$ cat config.mk
export PLATFORM = ihp-sg13g2
export DESIGN_NAME = odd_div_cfg_ctrl
export DESIGN_NICKNAME = d
export VERILOG_FILES = /design/src/rtl/odd_div_pkg.sv /design/src/rtl/odd_div_core.sv /design/src/rtl/odd_div_cfg_ctrl.sv
export SDC_FILE = /design/constraint.sdc
export NUM_CORES = 1
export LEC_CHECK = 0
export BUFFER_PORTS_ARGS = -buffer_cell sg13g2_buf_4
export CAP_MARGIN = 0
export CORE_UTILIZATION = 35
export CTS_CLUSTER_SIZE = 5
export DETAILED_ROUTE_END_ITERATION = 10
export SETUP_SLACK_MARGIN = 0.5
export SLEW_MARGIN = 20
export SYNTH_ARGS = -nofsm -noshare
export SYNTH_HDL_FRONTEND = slang
export SYNTH_SLANG_ARGS = --single-unit
$ cat constraint.sdc
create_clock -name clk_in -period 4.26 [get_ports clk_in]
set_input_delay 0.426 -clock clk_in [delete_from_list [all_inputs] [get_ports clk_in]]
set_output_delay 0.426 -clock clk_in [all_outputs]
set_load 0.005 [all_outputs]
$ cat src/rtl/odd_div_pkg.sv
// Shared types and constants for the run-time configurable clock divider.
// Imported by the datapath core and the configuration controller.
package odd_div_pkg;

    typedef enum logic [1:0] {
        OFF  = 2'd0,
        RUN  = 2'd1,
        PEND = 2'd2
    } state_e;

    localparam int MIN_DIV   = 2;
    localparam int CNT_W_DEF = 8;

endpackage

$ cat src/rtl/odd_div_core.sv
// Divider datapath: period counter, posedge/negedge phase registers,
// odd/even output select and the active divisor register.
module odd_div_core
    import odd_div_pkg::*;
#(
    parameter int CNT_W       = CNT_W_DEF,
    parameter int DIV_DEFAULT = 7
) (
    input  logic             clk_in,
    input  logic             rst,
    input  logic             run,
    input  logic             load,
    input  logic [CNT_W-1:0] load_div,
    output logic [CNT_W-1:0] cur_div,
    output logic             wrap,
    output logic             clk_out
);

    logic             act;
    logic [CNT_W-1:0] cnt;
    logic [CNT_W-1:0] cnt_nxt;
    logic [CNT_W-1:0] div_q;
    logic             p;
    logic             n;
    logic             start;

    assign wrap    = act && (cnt == div_q - CNT_W'(1));
    assign cnt_nxt = wrap ? '0 : cnt + CNT_W'(1);
    assign start   = run && !act;
    assign cur_div = div_q;

    // The first cycle of every period is high, so a fresh start raises p
    always_ff @(posedge clk_in or posedge rst) begin
        if (rst) begin
            act   <= 1'b0;
            cnt   <= '0;
            p     <= 1'b0;
            div_q <= CNT_W'(DIV_DEFAULT);
        end else begin
            act <= run;
            if (load) begin
                div_q <= load_div;
            end
            if (!run) begin
                cnt <= '0;
                p   <= 1'b0;
            end else if (start) begin
                cnt <= '0;
                p   <= 1'b1;
            end else begin
                cnt <= cnt_nxt;
                p   <= (cnt_nxt < (div_q >> 1));
            end
        end
    end

    always_ff @(negedge clk_in or posedge rst) begin
        if (rst) begin
            n <= 1'b0;
        end else begin
            n <= p;
        end
    end

    // Odd ratios stretch the high phase by half a source cycle
    assign clk_out = div_q[0] ? (p | n) : p;

endmodule

$ cat src/rtl/odd_div_cfg_ctrl.sv
// Divider controller: start/stop FSM, divisor update handshake,
// boundary-aligned divisor switch, lock and error reporting.
module odd_div_cfg_ctrl
    import odd_div_pkg::*;
#(
    parameter int CNT_W       = CNT_W_DEF,
    parameter int DIV_DEFAULT = 7
) (
    input  logic             clk_in,
    input  logic             rst,
    input  logic             en,
    input  logic             cfg_valid,
    input  logic [CNT_W-1:0] cfg_div,
    output logic             cfg_ready,
    output logic             cfg_err,
    output logic [CNT_W-1:0] cur_div,
    output logic             locked,
    output logic             clk_out
);

    state_e           state;
    state_e           state_nxt;
    logic [CNT_W-1:0] pend_div;
    logic [CNT_W-1:0] pend_nxt;
    logic [CNT_W-1:0] load_div;
    logic             load;
    logic             run;
    logic             wrap;
    logic             take;
    logic             legal;
    logic             take_ok;

    assign cfg_ready = (state != PEND);
    assign take      = cfg_valid && cfg_ready;
    assign legal     = (cfg_div >= CNT_W'(MIN_DIV));
    assign take_ok   = take && legal;
    assign run       = (state_nxt != OFF);

    always_ff @(posedge clk_in or posedge rst) begin
        if (rst) begin
            state    <= OFF;
            pend_div <= CNT_W'(DIV_DEFAULT);
            cfg_err  <= 1'b0;
            locked   <= 1'b0;
        end else begin
            state    <= state_nxt;
            pend_div <= pend_nxt;
            cfg_err  <= take && !legal;
            locked   <= (state_nxt == RUN) && (state == RUN)
                        && (locked || wrap);
        end
    end

    // en and requests only change the running ratio at a wrap
    always_comb begin
        state_nxt = state;
        pend_nxt  = pend_div;
        load      = 1'b0;
        load_div  = cfg_div;
        unique case (state)
            OFF: begin
                load = take_ok;
                if (en) begin
                    state_nxt = RUN;
                end
            end
            RUN: begin
                if (wrap && !en) begin
                    load      = take_ok;
                    state_nxt = OFF;
                end else if (take_ok) begin
                    pend_nxt  = cfg_div;
                    state_nxt = PEND;
                end
            end
            PEND: begin
                if (wrap) begin
                    load      = 1'b1;
                    load_div  = pend_div;
                    state_nxt = en ? RUN : OFF;
                end
            end
            default: begin
                state_nxt = OFF;
            end
        endcase
    end

    odd_div_core #(
        .CNT_W       (CNT_W),
        .DIV_DEFAULT (DIV_DEFAULT)
    ) u_core (
        .clk_in   (clk_in),
        .rst      (rst),
        .run      (run),
        .load     (load),
        .load_div (load_div),
        .cur_div  (cur_div),
        .wrap     (wrap),
        .clk_out  (clk_out)
    );

endmodule
==> Word-level counts from Yosys, hierarchy flattened <==
Index checks and enable logic that the tools add are counted.
{ "classes": {"order_cmp": 2, "add_sub_neg": 2, "bitwise_logic": 2, "n_eq_ne": 5, "reduce_logical": 15, "n_mux": 17} }
{ "ops": {"columns": ["operator", "n"], "rows": [
  ["8-bit 2-to-1 mux", 5],
  ["8-bit by 1-bit adder with 8-bit output (second input constant)", 1],
  ["8-bit equality test", 1],
  ["8-bit by 2-bit >= comparator with 1-bit output (second input constant)", 1],
  ["1-bit logical AND", 8],
  ["8-bit by 7-bit < comparator with 1-bit output", 1],
  ["2-bit 2-to-1 mux", 4],
  ["8-bit by 1-bit subtractor with 8-bit output (second input constant)", 1],
  ["1-bit 2-to-1 mux", 6],
  ["2-bit case mux with 3 select lines", 1],
  ["2-bit by 1-bit equality test with 1-bit output (second input constant)", 2],
  ["1-bit zero test", 3],
  ["1-bit case mux with 3 select lines", 1],
  ["3-bit AND reduction", 1],
  ["2-bit equality test (second input constant)", 1],
  ["2-bit zero test", 1],
  ["2-bit inequality test (second input constant)", 1],
  ["2-bit nonzero test", 1],
  ["1-bit logical OR", 1],
  ["1-bit NOT", 1],
  ["1-bit OR", 1]
]} }
{ "totals": {"inputBits": 12, "reg_bits": 31, "out_inout_bits": 12} }

==> Logic depth before layout (Yosys ltp) <==
{ "depth": {"word_depth": 10, "depth_mapped": 9} }

==> By module <==
Synthesis repeated with hierarchy kept, for this count alone.
{ "unflattened": {"cells_unflattened": 200, "hier_area_um2": 3302.0} }
{ "by_module_without_submodules": {"columns": ["module", "n_inst", "area_each_um2", "cells_each"], "rows": [
  ["odd_div_core", 1, 2131.8, 139],
  ["odd_div_cfg_ctrl", 1, 1170.3, 61]
]} }

==> run metrics <==
result of the run=finished clean; Layout Area Growth over Synthesis=12.78%; number of endpoints with negative hold slack in the final report=0; Worst EP required=3830 ps; die width=134.3 µm; Critical Path Slowest Stage Cell=sg13g2_dfrbpq_1; Top-Level Pins=24; Top FF cell, synth=sg13g2_dfrbpq_1; CTS max path bufs=2; area of placed instances=3754 µm²; clock root cell=sg13g2_buf_4; area of the core region=9344 µm²; Vert. Die Dim=134.3 µm; Yosys cell types=29; Final WS setup=1145 ps; Maximum Capacitance Violations=0; critical path start-end classification=reg -> out; remaining routing DRC violations=0; first drt pass iteration count=4; GPL Wtd Cong=0.4919; PostCTS Resize Cnt=0; Non-Filler Instances=241; average cell area after synthesis=16.66 µm²; ratio of cells with drive above 1 in the final layout=0.1535; total wirelength of the detailed-routed design=6116 µm; Sink Count=31; tap cells=0; total gr overflow=0; worst clock skew=8.255 ps; count of hold buffers inserted by post-cts repair=0; crit path cell chain=a21o_1, buf_4; number of buffers added for setup after CTS=0; number of H-tree levels=3; commonest non-fill, non-tap cell in the layout=sg13g2_buf_4; detailed-route vias per instance=6.249; total power per unit cell area=295.8 nW/µm²; antenna violation net count after detailed routing=0; register clock-pin slew on the reported worst setup and hold paths=30 ps; post-synthesis net count=219; utilization after layout=0.4163; detailed-routing wirelength on Metal2=3138 µm; FF/Latch Area=1519 µm²; synthesis-stage register bit count=31; synthesized netlist cell count=207; Post-Place Setup Slack=1309 ps; Total GRT Usage=0.05201; leakage power=357.5 nW; cts bufs inserted=9; post-route total power=1.151 mW; area of the die=18030 µm²; Metal3 wire length=2728 µm; area of the mapped netlist=3449 µm²; post-layout instance area=3890 µm²; row count=25; Max IR drop VDD=2.533 mV; Metal4 Wirelength=250 µm; number of filler instances in the final layout=595; area occupied by multi-input gates=1720 µm²; type of the worst min-delay path=reg -> reg; pin slew with the least headroom to its limit=563.5 ps; Clock Latency Late Sink=220 ps; cell total after placement=231; critical path endpoint category=output pin; violation count after the first detailed-route iteration=90; vias in the first global route=1605; maximum cell stage delay along the critical path=170 ps; CTS tree=built; first-pass GRT wire length=10090 µm; slew margin rel.=0.7753; Detailed Place HPWL=4718 µm; final-layout worst hold slack=318.8 ps; wire length per cell after detailed routing=25.38 µm; Final #Nets=254; count of input and output buffers=23; count of final setup violators=0; total inserted antenna cells=0; maximum fanout count along the critical path=1; number of max-fanout violations in the final report=0; antenna violations before repair=0; effective utilization at floorplan=0.3691; Yosys warning count=1; setup repair after global routing missed its margin=false; worst path arrival time=2690 ps; number of max-slew violations in the final report=0; critical path launch point type=flop; largest net degree at the start of global routing=9; commonest cells after routing, fill and taps aside=32 x sg13g2_buf_4, 31 x sg13g2_dfrbpq_1, 25 x sg13g2_mux2_1; setup TNS=0 ps; buffers and inverters on the worst path=1; sequential element share of the synthesized area=0.4403; largest delay contributor family on the critical path=flip-flops; overall via count from detail_route=1506
[logic make-up (layout without fill, tap and decap cells)]
group | Yosys count | in the layout | share of synthesized area
buffers and inverters | 29 | 63 | 0.06102
flip-flops | 31 | 31 | 0.4403
XOR/XNOR | 14 | 14 | 0.05892
AO/OA/AOI/OAI | 36 | 36 | 0.1063
multiplexers | 26 | 26 | 0.1373
AND/OR/NAND/NOR | 71 | 71 | 0.1962
[synthesized netlist by cell type (2+ instances only)]
| cell | instances | area [µm²] |
|---|---|---|
| sg13g2_nor3_1 | 8 | 72.58 |
| sg13g2_nor4_1 | 3 | 32.66 |
| sg13g2_and3_1 | 3 | 38.10 |
| sg13g2_and2_1 | 10 | 90.72 |
| sg13g2_xnor2_1 | 9 | 130.6 |
| sg13g2_a21oi_1 | 9 | 81.65 |
| sg13g2_a21o_1 | 3 | 38.10 |
| sg13g2_nor2_1 | 11 | 79.83 |
| sg13g2_nor4_2 | 2 | 43.55 |
| sg13g2_buf_1 | 4 | 29.03 |
| sg13g2_dfrbpq_1 | 31 | 1519 |
| sg13g2_or3_1 | 2 | 25.40 |
| sg13g2_xor2_1 | 5 | 72.58 |
| sg13g2_nor2b_1 | 8 | 72.58 |
| sg13g2_and4_1 | 2 | 29.03 |
| sg13g2_inv_1 | 20 | 108.9 |
| sg13g2_nand2_1 | 9 | 65.32 |
| sg13g2_buf_4 | 5 | 72.58 |
| sg13g2_mux2_1 | 25 | 453.6 |
| sg13g2_a221oi_1 | 5 | 72.58 |
| sg13g2_o21ai_1 | 18 | 163.3 |
| sg13g2_nand3_1 | 7 | 63.50 |
| sg13g2_nand2b_1 | 2 | 18.14 |
[where the power goes]
part | switching [mW] | internal [mW]
combinational | 0.186 | 0.206
sequential | 0.0665 | 0.542
clock | 0.0718 | 0.0785
total | 0.324 | 0.826
[flip-flops by register name, summed over array words and instances (netlist names)]
signal,flops
locked,1
cfg_err,1
pend_div,8
u_core.n,1
u_core.cnt,8
state,2
u_core.act,1
u_core.cur_div,8
u_core.p,1
[layout make-up]
type / count / share of cell area
clock inverters: 2 / 0.002799
clock buffers: 9 / 0.03358
multi-input cells: 147 / 0.4422
flip-flops and latches: 31 / 0.3904
inverters: 19 / 0.02659
repair buffers: 33 / 0.1045
[worst paths after layout]
kind | to | startpoint | cells after the start | slack, ps
worst min register to register | pend_div[2] | pend_div[2] | 1 | 320
worst min-delay path | pend_div[2] | pend_div[2] | 1 | 320
max in group asynchronous | u_core.n | rst | 2 | 1540
worst max-delay path | clk_out | u_core.n | 2 | 1140
worst max register to register | u_core.n | u_core.p | 0 | 1830
min in group asynchronous | cfg_err | rst | 2 | 550
[layer usage]
layer | vias up | track usage | part of all wire
Metal5 | - | 0 | 0
Metal4 | 0 | 0.002086 | 0.041
Metal3 | 34 | 0.07925 | 0.45
Metal2 | 662 | 0.1332 | 0.51
Metal1 | 810 | - | -
No activity file was read; power rests on OpenSTA's default activity.
